<file path="config.mk">
export PLATFORM = ihp-sg13g2
export DESIGN_NAME = nibble_serial_adder_ctrl
export DESIGN_NICKNAME = d
export VERILOG_FILES = /design/src/rtl/nibble_serial_adder_ctrl_pkg.sv /design/src/rtl/nibble_serial_adder_ctrl_rca4.sv /design/src/rtl/nibble_serial_adder_ctrl.sv
export SDC_FILE = /design/constraint.sdc
export NUM_CORES = 1
export LEC_CHECK = 0
export ABC_CLOCK_PERIOD_IN_PS = 3100
export BUFFER_PORTS_ARGS = -buffer_cell sg13g2_buf_2
export CAP_MARGIN = 15
export CORE_ASPECT_RATIO = 1.1
export CORE_MARGIN = 20
export CORE_UTILIZATION = 60
export DETAILED_ROUTE_END_ITERATION = 6
export HOLD_SLACK_MARGIN = 0.12
export PLACE_DENSITY = 0.87
export SYNTH_ARGS = -nofsm -noshare
export SYNTH_HDL_FRONTEND = slang
export SYNTH_HIERARCHICAL = 1
export SYNTH_SLANG_ARGS = --single-unit
</file>
<file path="constraint.sdc">
create_clock -name clk -period 3.1 [get_ports clk]
set_input_delay 0.31 -clock clk [delete_from_list [all_inputs] [get_ports clk]]
set_output_delay 0.31 -clock clk [all_outputs]
set_load 0.1 [all_outputs]
</file>
<file path="src/rtl/nibble_serial_adder_ctrl_pkg.sv">
// Shared definitions for the nibble-serial adder controller.
//   state_e  : controller state encoding (IDLE/RUN/DONE)
//   NIB_W    : width of the shared adder slice
//   clog2()  : index width helper for the nibble counter
package nibble_serial_adder_ctrl_pkg;

  typedef enum logic [1:0] {
    ST_IDLE = 2'd0,
    ST_RUN  = 2'd1,
    ST_DONE = 2'd2
  } state_e;

  localparam int NIB_W = 4;

  function automatic int clog2(input int n);
    int r;
    r = 0;
    while ((1 << r) < n) r++;
    return r;
  endfunction

endpackage

</file>
<file path="src/rtl/nibble_serial_adder_ctrl_rca4.sv">
// 4-bit ripple-carry adder used as the single shared datapath slice.
// Ports:
//   a, b : 4-bit addends
//   ci   : carry in
//   s    : 4-bit sum
//   co   : carry out of bit 3
module ripple_carry_adder_4bit
  import nibble_serial_adder_ctrl_pkg::*;
(
  input  logic [NIB_W-1:0] a,
  input  logic [NIB_W-1:0] b,
  input  logic             ci,
  output logic [NIB_W-1:0] s,
  output logic             co
);

  logic [NIB_W:0] c;

  always_comb begin
    c    = '0;
    s    = '0;
    c[0] = ci;
    for (int i = 0; i < NIB_W; i++) begin
      s[i]   = a[i] ^ b[i] ^ c[i];
      c[i+1] = (a[i] & b[i]) | (c[i] & (a[i] ^ b[i]));
    end
  end

  assign co = c[NIB_W];

endmodule

</file>
<file path="src/rtl/nibble_serial_adder_ctrl.sv">
// Nibble-serial adder controller: adds WIDTH-bit operands through one shared
// 4-bit ripple-carry adder, least-significant nibble first, one nibble per
// clock, holding the inter-nibble carry in a register.
// Optional build macro: ADDER_SUB_EN (adds sub input and ovf output; sub=1
// computes a - b).
// Ports:
//   clk, reset   : clock, synchronous active-high reset
//   start        : request, accepted only when not busy (IDLE or DONE)
//   a, b, cin    : operands and carry-in, latched on the accepted start
//   sub          : (ADDER_SUB_EN) subtract select, latched with a/b
//   busy         : high in RUN
//   done         : one-cycle pulse when sum/cout are valid
//   sum, cout    : result register and top carry-out
//   ovf          : (ADDER_SUB_EN) signed overflow, loads with cout
module nibble_serial_adder_ctrl
  import nibble_serial_adder_ctrl_pkg::*;
#(
  parameter int WIDTH = 16
) (
  input  logic             clk,
  input  logic             reset,
  input  logic             start,
  input  logic [WIDTH-1:0] a,
  input  logic [WIDTH-1:0] b,
  input  logic             cin,
`ifdef ADDER_SUB_EN
  input  logic             sub,
  output logic             ovf,
`endif
  output logic             busy,
  output logic             done,
  output logic [WIDTH-1:0] sum,
  output logic             cout
);

  localparam int NIBBLES = WIDTH / NIB_W;
  localparam int IDX_W   = clog2(NIBBLES);
  localparam logic [IDX_W-1:0] IDX_LAST = IDX_W'(NIBBLES - 1);

  state_e             state_q, state_d;
  logic [WIDTH-1:0]   a_q, a_d;
  logic [WIDTH-1:0]   b_q, b_d;
  logic [WIDTH-1:0]   sum_q, sum_d;
  logic [IDX_W-1:0]   idx_q, idx_d;
  logic               carry_q, carry_d;
  logic               cout_q, cout_d;
  logic               sub_q, sub_d;
  logic               ovf_q, ovf_d;
  logic               sub_in;

  logic [IDX_W+1:0]   nib_lsb;
  logic [NIB_W-1:0]   add_a, add_b, add_s;
  logic               add_co;

`ifdef ADDER_SUB_EN
  assign sub_in = sub;
  assign ovf    = ovf_q;
`else
  assign sub_in = 1'b0;
`endif

  // Nibble offset is idx*4; the shift is exact because NIB_W is fixed at 4.
  assign nib_lsb = {idx_q, 2'b00};
  assign add_a   = a_q[nib_lsb +: NIB_W];
  // Subtraction is a + ~b + 1: invert B per nibble, the +1 rides in carry_q.
  assign add_b   = b_q[nib_lsb +: NIB_W] ^ {NIB_W{sub_q}};

  ripple_carry_adder_4bit u_rca (
    .a  (add_a),
    .b  (add_b),
    .ci (carry_q),
    .s  (add_s),
    .co (add_co)
  );

  always_comb begin
    state_d = state_q;
    a_d     = a_q;
    b_d     = b_q;
    sum_d   = sum_q;
    idx_d   = idx_q;
    carry_d = carry_q;
    cout_d  = cout_q;
    sub_d   = sub_q;
    ovf_d   = ovf_q;
    unique case (state_q)
      ST_IDLE, ST_DONE: begin
        state_d = ST_IDLE;
        if (start) begin
          state_d = ST_RUN;
          a_d     = a;
          b_d     = b;
          sub_d   = sub_in;
          carry_d = sub_in ? 1'b1 : cin;
          idx_d   = '0;
        end
      end
      ST_RUN: begin
        sum_d[nib_lsb +: NIB_W] = add_s;
        carry_d = add_co;
        idx_d   = idx_q + 1'b1;
        if (idx_q == IDX_LAST) begin
          idx_d   = '0;
          cout_d  = add_co;
          // Overflow when both effective operands share a sign the result lacks.
          ovf_d   = (a_q[WIDTH-1] == (b_q[WIDTH-1] ^ sub_q)) &&
                    (add_s[NIB_W-1] != a_q[WIDTH-1]);
          state_d = ST_DONE;
        end
      end
      default: state_d = ST_IDLE;
    endcase
  end

  always_ff @(posedge clk) begin
    if (reset) begin
      state_q <= ST_IDLE;
      a_q     <= '0;
      b_q     <= '0;
      sum_q   <= '0;
      idx_q   <= '0;
      carry_q <= 1'b0;
      cout_q  <= 1'b0;
      sub_q   <= 1'b0;
      ovf_q   <= 1'b0;
    end else begin
      state_q <= state_d;
      a_q     <= a_d;
      b_q     <= b_d;
      sum_q   <= sum_d;
      idx_q   <= idx_d;
      carry_q <= carry_d;
      cout_q  <= cout_d;
      sub_q   <= sub_d;
      ovf_q   <= ovf_d;
    end
  end

  assign busy = (state_q == ST_RUN);
  assign done = (state_q == ST_DONE);
  assign sum  = sum_q;
  assign cout = cout_q;

  logic unused_ok;
  assign unused_ok = ^{ovf_q, sub_q};

endmodule

</file>
* After elaboration in Yosys (flattened, before gate mapping)
Index checks and enable logic that the tools add are counted.
Word-level totals: bits in registers 54, bits of input ports 36, output and inout bits 19, word-level logic and storage cells 53
Operators by class: $add $sub $neg 2, eq/ne operators 5, shift-type cells 4, mux-type cells 9, bitwise logic cells 20, reduce and logical (&&, ||, !) cells 6
Operator list (count):
- 16-bit by 5-bit indexed part select with 4-bit output | 2
- 16-bit bitwise mux | 1
- 4-bit by 6-bit variable shift with 16-bit output, first input constant | 1
- 4-bit by 6-bit indexed part select with 16-bit output | 1
- 1-bit bitwise AND | 8
- 2-bit case mux with 2 select lines | 2
- 1-bit bitwise XOR | 8
- 2-bit two-way mux | 3
- 4-bit negation with 6-bit output | 1
- 2-bit AND reduction | 3
- 2-bit equality test, second input constant | 2
- 1-bit OR | 4
- 2-bit by 1-bit adder with 2-bit output, second input constant | 1
- 2-bit by 1-bit equality test with 1-bit output, second input constant | 1
- 2-bit zero test | 1
- 1-bit two-way mux | 2
- 2-bit by 1-bit != test with 1-bit output, second input constant | 1
- 2-bit != test, second input constant | 1
- 1-bit case mux with 2 select lines | 1
- 2-bit nonzero test | 1
- 2-bit OR reduction | 1

* Logic depth before layout (Yosys ltp)
Gate-level depths: netlist of run 1.
word-level depth 11, depth in mapped cells 10, mapped depth without buffers 8

* By module
The synthesis of run 1 kept the hierarchy.
By module, submodules not included:
- nibble_serial_adder_ctrl | instances 1, cells an instance 253, area an instance 4684.8 um^2, sequential area each 2645.4 um^2
- ripple_carry_adder_4bit | instances 1, cells an instance 22, area an instance 239.5 um^2, sequential area each 0.0 um^2

* Worst setup path before layout of run 1
OpenSTA, ideal clock, no wires.
path type reg2reg, start reg idx_q[1], end reg sum_q[11], in the netlist sum[11], setup time 0.118 ns, data arrival time 1.410 ns, required time 2.982 ns, path slack 1.572 ns, stages on the path, launching flop included 11, path buffers 2, clock period less this slack 1.528 ns, cell sequence dfrbpq_1 buf_8 buf_1 mux4_1 o21ai_1 a21oi_2 o21ai_1 nand2_1 xnor2_1 nor2b_1 mux2_1
On the way: word-level cells in the longest chain between the ends 11, elaborated cells on any way between the ends 23, classes of those cells add/sub (1); shift (4); mux (1); bitwise (17)
Ends and longest elaborated chain:
- start, declared | RTL line nibble_serial_adder_ctrl.sv:44 | logic [IDX_W-1:0] idx_q, idx_d;
- start signal, assigned | RTL line nibble_serial_adder_ctrl.sv:131 | idx_q <= idx_d;
- 16-bit by 5-bit indexed part select with 4-bit output * | RTL line nibble_serial_adder_ctrl.sv:66 | assign add_b = b_q[nib_lsb +: NIB_W] ^ {NIB_W{sub_q}};
- net add_b[0] | RTL line nibble_serial_adder_ctrl.sv:52 | logic [NIB_W-1:0] add_a, add_b, add_s;
- 1-bit bitwise XOR | RTL line nibble_serial_adder_ctrl_rca4.sv:25 | c[i+1] = (a[i] & b[i]) | (c[i] & (a[i] ^ b[i]));
- 1-bit bitwise AND | RTL line nibble_serial_adder_ctrl_rca4.sv:25
- 1-bit OR * | RTL line nibble_serial_adder_ctrl_rca4.sv:25
- 1-bit bitwise AND * | RTL line nibble_serial_adder_ctrl_rca4.sv:25
- 1-bit OR * | RTL line nibble_serial_adder_ctrl_rca4.sv:25
- 1-bit bitwise AND * | RTL line nibble_serial_adder_ctrl_rca4.sv:25
- 1-bit OR * | RTL line nibble_serial_adder_ctrl_rca4.sv:25
- 1-bit bitwise XOR * | RTL line nibble_serial_adder_ctrl_rca4.sv:24 | s[i] = a[i] ^ b[i] ^ c[i];
- net add_s[3] | RTL line nibble_serial_adder_ctrl.sv:52
- 4-bit by 6-bit indexed part select with 16-bit output * | RTL line nibble_serial_adder_ctrl.sv:99 | sum_d[nib_lsb +: NIB_W] = add_s;
- 16-bit bitwise mux * | RTL line nibble_serial_adder_ctrl.sv:99
- end signal, assigned | RTL line nibble_serial_adder_ctrl.sv:130 | sum_q <= sum_d;
- end, declared | RTL line nibble_serial_adder_ctrl.sv:43 | logic [WIDTH-1:0] sum_q, sum_d;
Mark *: on every way through the listed nets, which the timed path passes. The rest lies on a longest branch. A chain may end at the register's enable or synchronous reset.

* Final worst setup path of run 1
start reg idx_q[0], end reg sum_q[3], in the netlist sum[3]
Same word-level chain as after synthesis.

==> results of run 1 <==
[per-layer routing]
layer / global-route usage (%) / share of wire, % / wire length (um) / vias up
Metal1: - / - / - / 1173
Metal2: 20.77 / 58 / 5093 / 995
Metal3: 10.15 / 41 / 3592 / 26
Metal4: 0 / 1.7 / 154 / 0
Metal5: 0 / 0 / 0 / -
[worst min-delay path by stage]
stage	slack, ns	depth (start not counted)	to	from
after global placement	0.29	2	a_q[8]$_SDFFE_PP0P_	a_q[8]$_SDFFE_PP0P_
final	0.24	3	b_q[6]$_SDFFE_PP0P_	b[6]
after detailed placement	0.29	2	b_q[1]$_SDFFE_PP0P_	b_q[1]$_SDFFE_PP0P_
after global routing	0.22	3	b_q[6]$_SDFFE_PP0P_	b[6]
after CTS	0.23	3	a_q[15]$_SDFFE_PP0P_	a[15]
after floorplan	0.28	2	a_q[10]$_SDFFE_PP0P_	a_q[10]$_SDFFE_PP0P_
[worst register-to-register path: stages (launching register included)]
cell and delay, ns:
dfrbpq_1 0.28, buf_1 0.30, mux4_1 0.35, o21ai_1 0.17, a21oi_2 0.14, o21ai_1 0.11, nand2_1 0.08, xnor2_1 0.13
nor2b_1 0.16, mux2_1 0.11
[power groups by stage]
| stage | combinational, uW | sequential [uW] | clock [uW] |
|---|---|---|---|
| 2_1_floorplan | 108 | 1020 | 0 |
| 3_3_place_gp | 154 | 1000 | 0 |
| 3_5_place_dp | 158 | 1010 | 0 |
| 4_1_cts | 159 | 992 | 259 |
| 5_1_grt | 174 | 993 | 283 |
| 6_report | 161 | 993 | 251 |
[layout make-up]
| type | instances | area share [%] |
|---|---|---|
| Timing Repair Buffer | 80 | 11.48 |
| Inverter | 4 | 0.4605 |
| Clock inverter | 2 | 0.1842 |
| Sequential cell | 54 | 44.77 |
| Multi-Input combinational cell | 195 | 34.26 |
| Clock buffer | 9 | 2.211 |
| Tie cell | 54 | 6.632 |
[metrics by stage]
| step | setup slack [ns] | util (%) | std cells | hold slack (ns) |
|---|---|---|---|---|
| after floorplan | 1.572 | - | 328 | 0.2772 |
| after global placement | 1.303 | 74.00 | 387 | 0.2863 |
| after detailed placement | 1.212 | 74.00 | 387 | 0.2910 |
| after CTS | 1.190 | 75.81 | 398 | 0.2324 |
| after global routing | 1.021 | 75.81 | 398 | 0.2164 |
| final | 1.173 | 75.81 | 398 | 0.2432 |
[synthesized netlist by cell type, types with 2 or more instances]
cell / number / area, sq um
a21oi_1: 46 / 417.3
buf_1: 8 / 58.06
buf_2: 10 / 90.72
buf_8: 3 / 70.76
dfrbpq_1: 54 / 2645
inv_1: 3 / 16.33
mux2_1: 9 / 163.3
mux4_1: 8 / 304.8
nand2_1: 70 / 508.0
nand2b_1: 3 / 27.22
nand3_1: 6 / 54.43
nand4_1: 5 / 54.43
nor2_1: 2 / 14.52
nor2b_1: 16 / 145.2
o21ai_1: 15 / 136.1
xnor2_1: 8 / 116.1
[state kept, by name, summed over array words and instances (netlist names)]
signal and flops:
idx_q 2, b_q 16, a_q 16, sum 16, state_q 2, cout 1, carry_q 1
[cells by family after synthesis]
logic type,share of synthesized area (%)
AOI/OAI and AO/OA,11.75
buffers and inverters,5.011
DFF,53.72
other,0.1474
xor gates and xnor gates,2.358
muxes,9.506
and+or+nand+nor,17.50
==> impl_metrics.tcl, run 1 <==
set metrics [dict create \
    status "complete, no violations" \
    cts-resized-gates 0 \
    clock_path_buffers 2 \
    p_leak_uw 0.1443 \
    drv_fanout 0 \
    path_cells "buf_1, mux4_1, o21ai_1, a21oi_2, o21ai_1, nand2_1, xnor2_1, nor2b_1, mux2_1" \
    critical_path.max_stage_delay_ns 0.35 \
    cts-buffers-inserted 9 \
    stdcell_area_sq_um 5910 \
    r2r-start "idx_q[0]$_SDFFE_PP0P_" \
    seqCellArea_sq_um 2645 \
    wl_mm 8.840 \
    pwr-share-clk_pct 17.8 \
    crit_path_top_delay_cell "mux4_1" \
    drtAntennaViolNets 0 \
    maxCapViolations 0 \
    io_buffers 54 \
    reg2reg_to "sum[3]$_SDFFE_PP0P_" \
    min_period_ns 1.927 \
    slew_headroom_pct 88.33 \
    maxSlewViolCount 0 \
    seq_area_frac_synth_pct 53.72 \
    first_pass_iters 4 \
    synth_area_sq_um 4924 \
    clk_pin_slew_worst_paths_ns 0.05 \
    via_count 2194 \
    cp_num_buf_inv 1 \
    diodes 0 \
    area_growth_pct 20.01 \
    critPathCaptureType "register" \
    fin_skew_ns 0.005393 \
    grt_pass1_wl_mm 13.87 \
    dominantRegCellSynth "dfrbpq_1" \
    reg2regPathDepth 9 \
    die_w_um 126.4 \
    min_period_over_period_pct 62.16 \
    finalSetupTns_ns 0 \
    rows 24 \
    setup_viol 0 \
    path_common_cell "o21ai_1" \
    grt_max_degree 9 \
    grt_pass1_vias 2252 \
    crit_end "sum[3]$_SDFFE_PP0P_" \
    track_usage_pct 7.365 \
    worstMarginPinSlew_ns 0.2927 \
    first_iter_violations 143 \
    p_switching_uw 251.5 \
    root_buffer "buf_4" \
    crit_required_ns 3.22 \
    ioPinCount 55 \
    cts_hold_buf 0 \
    hold_path_class "in2reg" \
    crit_cells 9 \
    swShare_pct 17.91 \
    yosysWarnings 4 \
    insertion_delay_ns 0.23 \
    dieArea_sq_um 17060 \
    internal-power_uw 1153 \
    power_uw 1404 \
    synth.distinct_cells 25 \
    die_h_um 135.0 \
    drc 0 \
    crit_family "multiplexers" \
    max_freq_mhz 518.9 \
    initial_utilization_pct 63.18 \
    synth_seq_cells 54 \
    wire_per_inst_um 22.21 \
    reg2reg_setup_slack_ns 1.17 \
    ir_drop_mv 2.777 \
    cts_setup_buffers 0 \
    layout_common_cells "nand2_1 (70), dfrbpq_1 (54), tiehi (54), buf_2 (54), a21oi_1 (46)" \
    cp.arrival_ns 2.05 \
    grt_overflow_total 0 \
    synth.avg_cell_area_sq_um 17.91 \
    taps 0 \
    start_kind "register" \
    vias_per_cell 5.513 \
    multi_input_area_sq_um 2025 \
    power.share.sequential_pct 70.7 \
    path_class "reg2reg" \
    fillers 357 \
    pwr-share-comb_pct 11.5 \
    cts_tree "built" \
    hold_violations 0 \
    cts.sink_count 54 \
    power_density_nw_per_um2 237.7 \
    worstPathMaxFanout 8 \
    syn_inst 275 \
    gp_congestion 0.4952 \
    final_common_cell "nand2_1" \
    drive_above_1_share_pct 16.83 \
    place_hpwl_mm 7.184 \
    antenna_found_initial 0 \
    dpl-instance-area_sq_um 5768 \
    nNetsFinal 434 \
    startpoint "idx_q[0]$_SDFFE_PP0P_" \
    rsz0062_at_grt "no" \
    htreeDepth 3 \
    core_sq_um 7795 \
]
No activity file was read; power rests on OpenSTA's default activity.
==> run 2, diff against run 1 <==
--- a/config.mk
+++ b/config.mk
@@ -5,15 +5,15 @@
 export SDC_FILE = /design/constraint.sdc
 export NUM_CORES = 1
 export LEC_CHECK = 0
-export ABC_CLOCK_PERIOD_IN_PS = 3100
+export ABC_CLOCK_PERIOD_IN_PS = 1900
 export BUFFER_PORTS_ARGS = -buffer_cell sg13g2_buf_2
 export CAP_MARGIN = 15
 export CORE_ASPECT_RATIO = 1.1
 export CORE_MARGIN = 20
-export CORE_UTILIZATION = 60
+export CORE_UTILIZATION = 56
 export DETAILED_ROUTE_END_ITERATION = 6
 export HOLD_SLACK_MARGIN = 0.12
-export PLACE_DENSITY = 0.87
+export PLACE_DENSITY = 0.82
 export SYNTH_ARGS = -nofsm -noshare
 export SYNTH_HDL_FRONTEND = slang
 export SYNTH_HIERARCHICAL = 1
==> constraint.sdc (replaced) <==
create_clock -name clk -period 1.9 [get_ports clk]
set_input_delay 0.19 -clock clk [delete_from_list [all_inputs] [get_ports clk]]
set_output_delay 0.19 -clock clk [all_outputs]
set_load 0.1 [all_outputs]
==> impl_metrics.tcl, run 2 (same netlist as run 1, synthesis figures left out) <==
set metrics [dict create \
    status "complete, no violations" \
    crit_path_top_delay_cell "dfrbpq_1" \
    root_buffer "buf_4" \
    path_class "reg2reg" \
    taps 0 \
    dp.cells 387 \
    track_usage_pct 7.343 \
    layout_common_cells "nand2_1 (70), buf_2 (55), dfrbpq_1 (54), tiehi (54), a21oi_1 (46)" \
    power_uw 2321 \
    pre_cts_ws_ns 0.1778 \
    nNetsFinal 455 \
    drv_fanout 0 \
    path_cells "mux4_1, o21ai_1, a21oi_2, o21ai_1, nand2_1, xnor2_1, nor2b_1, mux2_1" \
    finalSetupTns_ns 0 \
    fin_skew_ns 0.004024 \
    via_count 2235 \
    internal-power_uw 1904 \
    path_common_cell "o21ai_1" \
    cts.sink_count 54 \
    die_w_um 129.4 \
    crit_required_ns 2.01 \
    whs_ns 0.1311 \
    drtAntennaViolNets 0 \
    pwr-share-comb_pct 12.4 \
    pwr-share-clk_pct 17.7 \
    ir_drop_mv 4.536 \
    max_freq_mhz 566.0 \
    start_kind "register" \
    reg2regPathDepth 8 \
    drive_above_1_share_pct 16.23 \
    drc 0 \
    rows 25 \
    p_leak_uw 0.1698 \
    grt_max_degree 9 \
    area_growth_pct 27.01 \
    grt_pass1_wl_mm 14.64 \
    power.share.sequential_pct 69.9 \
    final_common_cell "nand2_1" \
    wire_per_inst_um 22.12 \
    die_h_um 138.4 \
    cts-buffers-inserted 9 \
    core_sq_um 8392 \
    io_buffers 54 \
    wl_mm 9.267 \
    insertion_delay_ns 0.23 \
    clock_path_buffers 2 \
    place_hpwl_mm 6.917 \
    swShare_pct 17.94 \
    grt_overflow_total 0 \
    hold_path_class "in2reg" \
    diodes 0 \
    rsz0062_at_grt "no" \
    critical_path.max_stage_delay_ns 0.37 \
    final_cells 419 \
    clk_pin_slew_worst_paths_ns 0.05 \
    p_switching_uw 416.4 \
    critPathCaptureType "register" \
    maxSlewViolCount 0 \
    worstPathMaxFanout 8 \
    slew_headroom_pct 88.05 \
    htreeDepth 3 \
    timing.final.ws_setup_ns 0.1332 \
    cp.arrival_ns 1.88 \
    holdPathStages 3 \
    hold_violations 0 \
    first_iter_violations 92 \
    worstMarginPinSlew_ns 0.2995 \
    grt_pass1_vias 2305 \
    gp_congestion 0.5131 \
    cts_tree "built" \
    setup_viol 0 \
    ioPinCount 55 \
    maxCapViolations 0 \
    min_period_over_period_pct 92.99 \
    dieArea_sq_um 17900 \
    power_density_nw_per_um2 371.1 \
    min_period_ns 1.767 \
    initial_utilization_pct 58.68 \
    vias_per_cell 5.334 \
    antenna_found_initial 0 \
    first_pass_iters 4 \
]
-- run 2: metal layers --
metal | vias up | routed length, um | global-route usage [%]
Metal2 | 969 | 5261 | 19.85
Metal4 | 0 | 331 | 0.07605
Metal5 | - | 0 | 0
Metal3 | 51 | 3674 | 10.35
Metal1 | 1215 | - | -
-- run 2: final cells by class --
class / count / area (sq um)
Sequential cell: 54 / 2645
Fill cell: 366 / 2137
Clock inverter: 2 / 10.89
Multi-Input combinational cell: 195 / 2025
Timing Repair Buffer: 101 / 1023
Tie cell: 54 / 391.9
Clock buffer: 9 / 130.6
Inverter: 4 / 27.22
-- run 2: per-stage QoR --
step	utilization [%]	area (sq um)
2_1_floorplan	-	5309
3_5_place_dp	68.76	5770
6_report	74.53	6254
4_1_cts	74.14	6222
5_1_grt	74.53	6254
3_3_place_gp	68.76	5770
-- run 2: final timing paths --
| path | start | end | slack, ns |
|---|---|---|---|
| max reg2reg | idx_q[0]$_SDFFE_PP0P_ | sum[11]$_SDFFE_PP0P_ | 0.13 |
| max | idx_q[0]$_SDFFE_PP0P_ | sum[11]$_SDFFE_PP0P_ | 0.13 |
| min reg2reg | b_q[7]$_SDFFE_PP0P_ | b_q[7]$_SDFFE_PP0P_ | 0.30 |
| min | b[7] | b_q[7]$_SDFFE_PP0P_ | 0.13 |
-- run 2: power groups by stage --
stage	logic [uW]	clock network [uW]	registers, uW
2_1_floorplan	176	0	1660
3_3_place_gp	253	0	1640
3_5_place_dp	256	0	1640
4_1_cts	281	425	1620
5_1_grt	314	459	1620
6_report	288	411	1620
-- run 2: what timing repair did --
action / 4_1_cts / 5_1_grt
hold buffers: 19 / 2
resized for setup: 0 / 0
setup buffers: 0 / 0
hold endpoints to repair: 19 / 2
-- run 2: critical path: cells and delay by family, from the launching register on --
family	cells	cell delay, ns
flip-flops	1	0.37
XOR/XNOR	1	0.14
AO/OA/AOI/OAI	3	0.42
multiplexers	2	0.47
AND/OR/NAND/NOR	2	0.24
==> run 3, diff against run 2 <==
--- a/config.mk
+++ b/config.mk
@@ -14,6 +14,7 @@
 export DETAILED_ROUTE_END_ITERATION = 6
 export HOLD_SLACK_MARGIN = 0.12
 export PLACE_DENSITY = 0.82
+export REMOVE_ABC_BUFFERS = 1
 export SYNTH_ARGS = -nofsm -noshare
 export SYNTH_HDL_FRONTEND = slang
 export SYNTH_HIERARCHICAL = 1
==> impl_metrics.tcl, run 3 (same netlist as run 1, synthesis figures left out) <==
set metrics [dict create \
    place_hpwl_mm 6.959 \
    ir_drop_mv 3.704 \
    dpl-instance-area_sq_um 5799 \
    worstMarginPinSlew_ns 0.3994 \
    cts_setup_buffers 0 \
    clock_path_buffers 2 \
    vias_per_cell 5.197 \
    taps 0 \
    cts-resized-gates 0 \
    holdPathStages 3 \
    dieArea_sq_um 17900 \
    die_w_um 129.4 \
    path_class "reg2reg" \
    drtAntennaViolNets 0 \
    dr_wl_metal3_mm 3.830 \
    cts-buffers-inserted 9 \
    grt_pass1_wl_mm 14.05 \
    diodes 0 \
    first_iter_violations 153 \
    metal2Wirelength_mm 4.983 \
    max_freq_mhz 606.4 \
    fillers 392 \
    p_switching_uw 414.9 \
    drc 0 \
    track_usage_pct 7.036 \
    root_buffer "buf_4" \
    cp.arrival_ns 1.75 \
    rsz0062_at_grt "no" \
    layout_common_cells "nand2_1 (70), buf_2 (55), dfrbpq_1 (54), tiehi (54), a21oi_1 (46)" \
    wl_mm 9.108 \
    worstPathMaxFanout 5 \
    metal4_length_um 295 \
    die_h_um 138.4 \
    min_period_over_period_pct 86.79 \
    swShare_pct 17.85 \
    pwr-share-clk_pct 17.7 \
    grt_overflow_total 0 \
    wire_per_inst_um 21.33 \
    first_pass_iters 4 \
    io_buffers 54 \
    timing.final.ws_setup_ns 0.2510 \
    insertion_delay_ns 0.23 \
    grt_max_degree 9 \
    ioPinCount 55 \
    antenna_found_initial 0 \
    power.share.sequential_pct 69.6 \
    crit_required_ns 2.00 \
    fin_skew_ns 0.004759 \
    maxSlewViolCount 0 \
    setup_viol 0 \
    via_count 2219 \
    p_leak_uw 0.1596 \
    power_uw 2325 \
    htreeDepth 3 \
    initial_utilization_pct 58.68 \
    pre_cts_ws_ns 0.2715 \
    stdcell_area_sq_um 6349 \
    rows 25 \
    status "complete, no violations" \
    power_density_nw_per_um2 366.2 \
    cts.sink_count 54 \
    hold_violations 0 \
    min_period_ns 1.649 \
    finalSetupTns_ns 0 \
    clk_pin_slew_worst_paths_ns 0.05 \
    grt_pass1_vias 2316 \
    pwr-share-comb_pct 12.8 \
    area_growth_pct 28.92 \
    core_sq_um 8392 \
    final_common_cell "nand2_1" \
    cts_tree "built" \
    critPathCaptureType "register" \
    start_kind "register" \
    slew_headroom_pct 84.07 \
    gp_congestion 0.5048 \
    drv_fanout 0 \
    reg2regPathDepth 8 \
    hold_path_class "in2reg" \
    internal-power_uw 1910 \
    nNetsFinal 463 \
    maxCapViolations 0 \
    drive_above_1_share_pct 15.93 \
]
==> run 3: cell count changes in the layout (fill, tap and decap cells not counted) <==
| cell | change |
|---|---|
| dlygate4sd3_1 | +4 |
| buf_1 | +4 |
==> run 3: stage by stage <==
stage / util, % / std cells / hold WS (ns)
after floorplan: - / 307 / 0.2427
after global placement: 69.10 / 391 / 0.2865
after detailed placement: 69.10 / 391 / 0.2898
after CTS: 73.51 / 416 / 0.1209
after global routing: 75.65 / 427 / 0.1201
final: 75.65 / 427 / 0.1267
==> run 3: final cells by class <==
class | instances | area [sq um] | share of cell area [%]
inverters | 4 | 27.22 | 0.4287
clock inverters | 2 | 10.89 | 0.1715
clock buffers | 9 | 130.6 | 2.058
multi-input cells | 195 | 2025 | 31.89
repair buffers | 109 | 1118 | 17.61
tie cells | 54 | 391.9 | 6.173
flip-flops and latches | 54 | 2645 | 41.67
==> run 3: power groups by stage <==
stage | logic, uW | clock network [uW] | registers (uW)
finish | 297 | 411 | 1620
detailed placement | 261 | 0 | 1640
global placement | 255 | 0 | 1640
CTS | 279 | 423 | 1620
floorplan | 146 | 0 | 1660
global route | 323 | 461 | 1620
==> run 3: path summary, 6_finish.rpt <==
kind | startpoint | slack [ns] | to
max | idx_q[0]$_SDFFE_PP0P_ | 0.25 | sum[15]$_SDFFE_PP0P_
min | b[14] | 0.13 | b_q[14]$_SDFFE_PP0P_
max reg2reg | idx_q[0]$_SDFFE_PP0P_ | 0.25 | sum[15]$_SDFFE_PP0P_
min reg2reg | a_q[13]$_SDFFE_PP0P_ | 0.30 | a_q[13]$_SDFFE_PP0P_
==> run 3: metal layers <==
metal | part of all wire (%) | up-vias | GRT usage [%]
Metal5 | 0 | - | 0
Metal4 | 3.2 | 0 | 0
Metal3 | 42 | 47 | 10.70
Metal2 | 55 | 942 | 18.12
Metal1 | - | 1230 | -
==> run 3: critical path: stages, from the launching register on <==
cell and delay [ns]:
dfrbpq_1 0.27, mux4_1 0.32, o21ai_1 0.18, a21oi_2 0.15, o21ai_1 0.11, nand2_1 0.08, xnor2_1 0.13, nand4_1 0.16
a21oi_1 0.11
==> run 3: what timing repair did <==
item | CTS | global route
hold buffers | 14 | 11
hold endpoints to repair | 14 | 11
endpoints found under the setup margin | 0 | 0
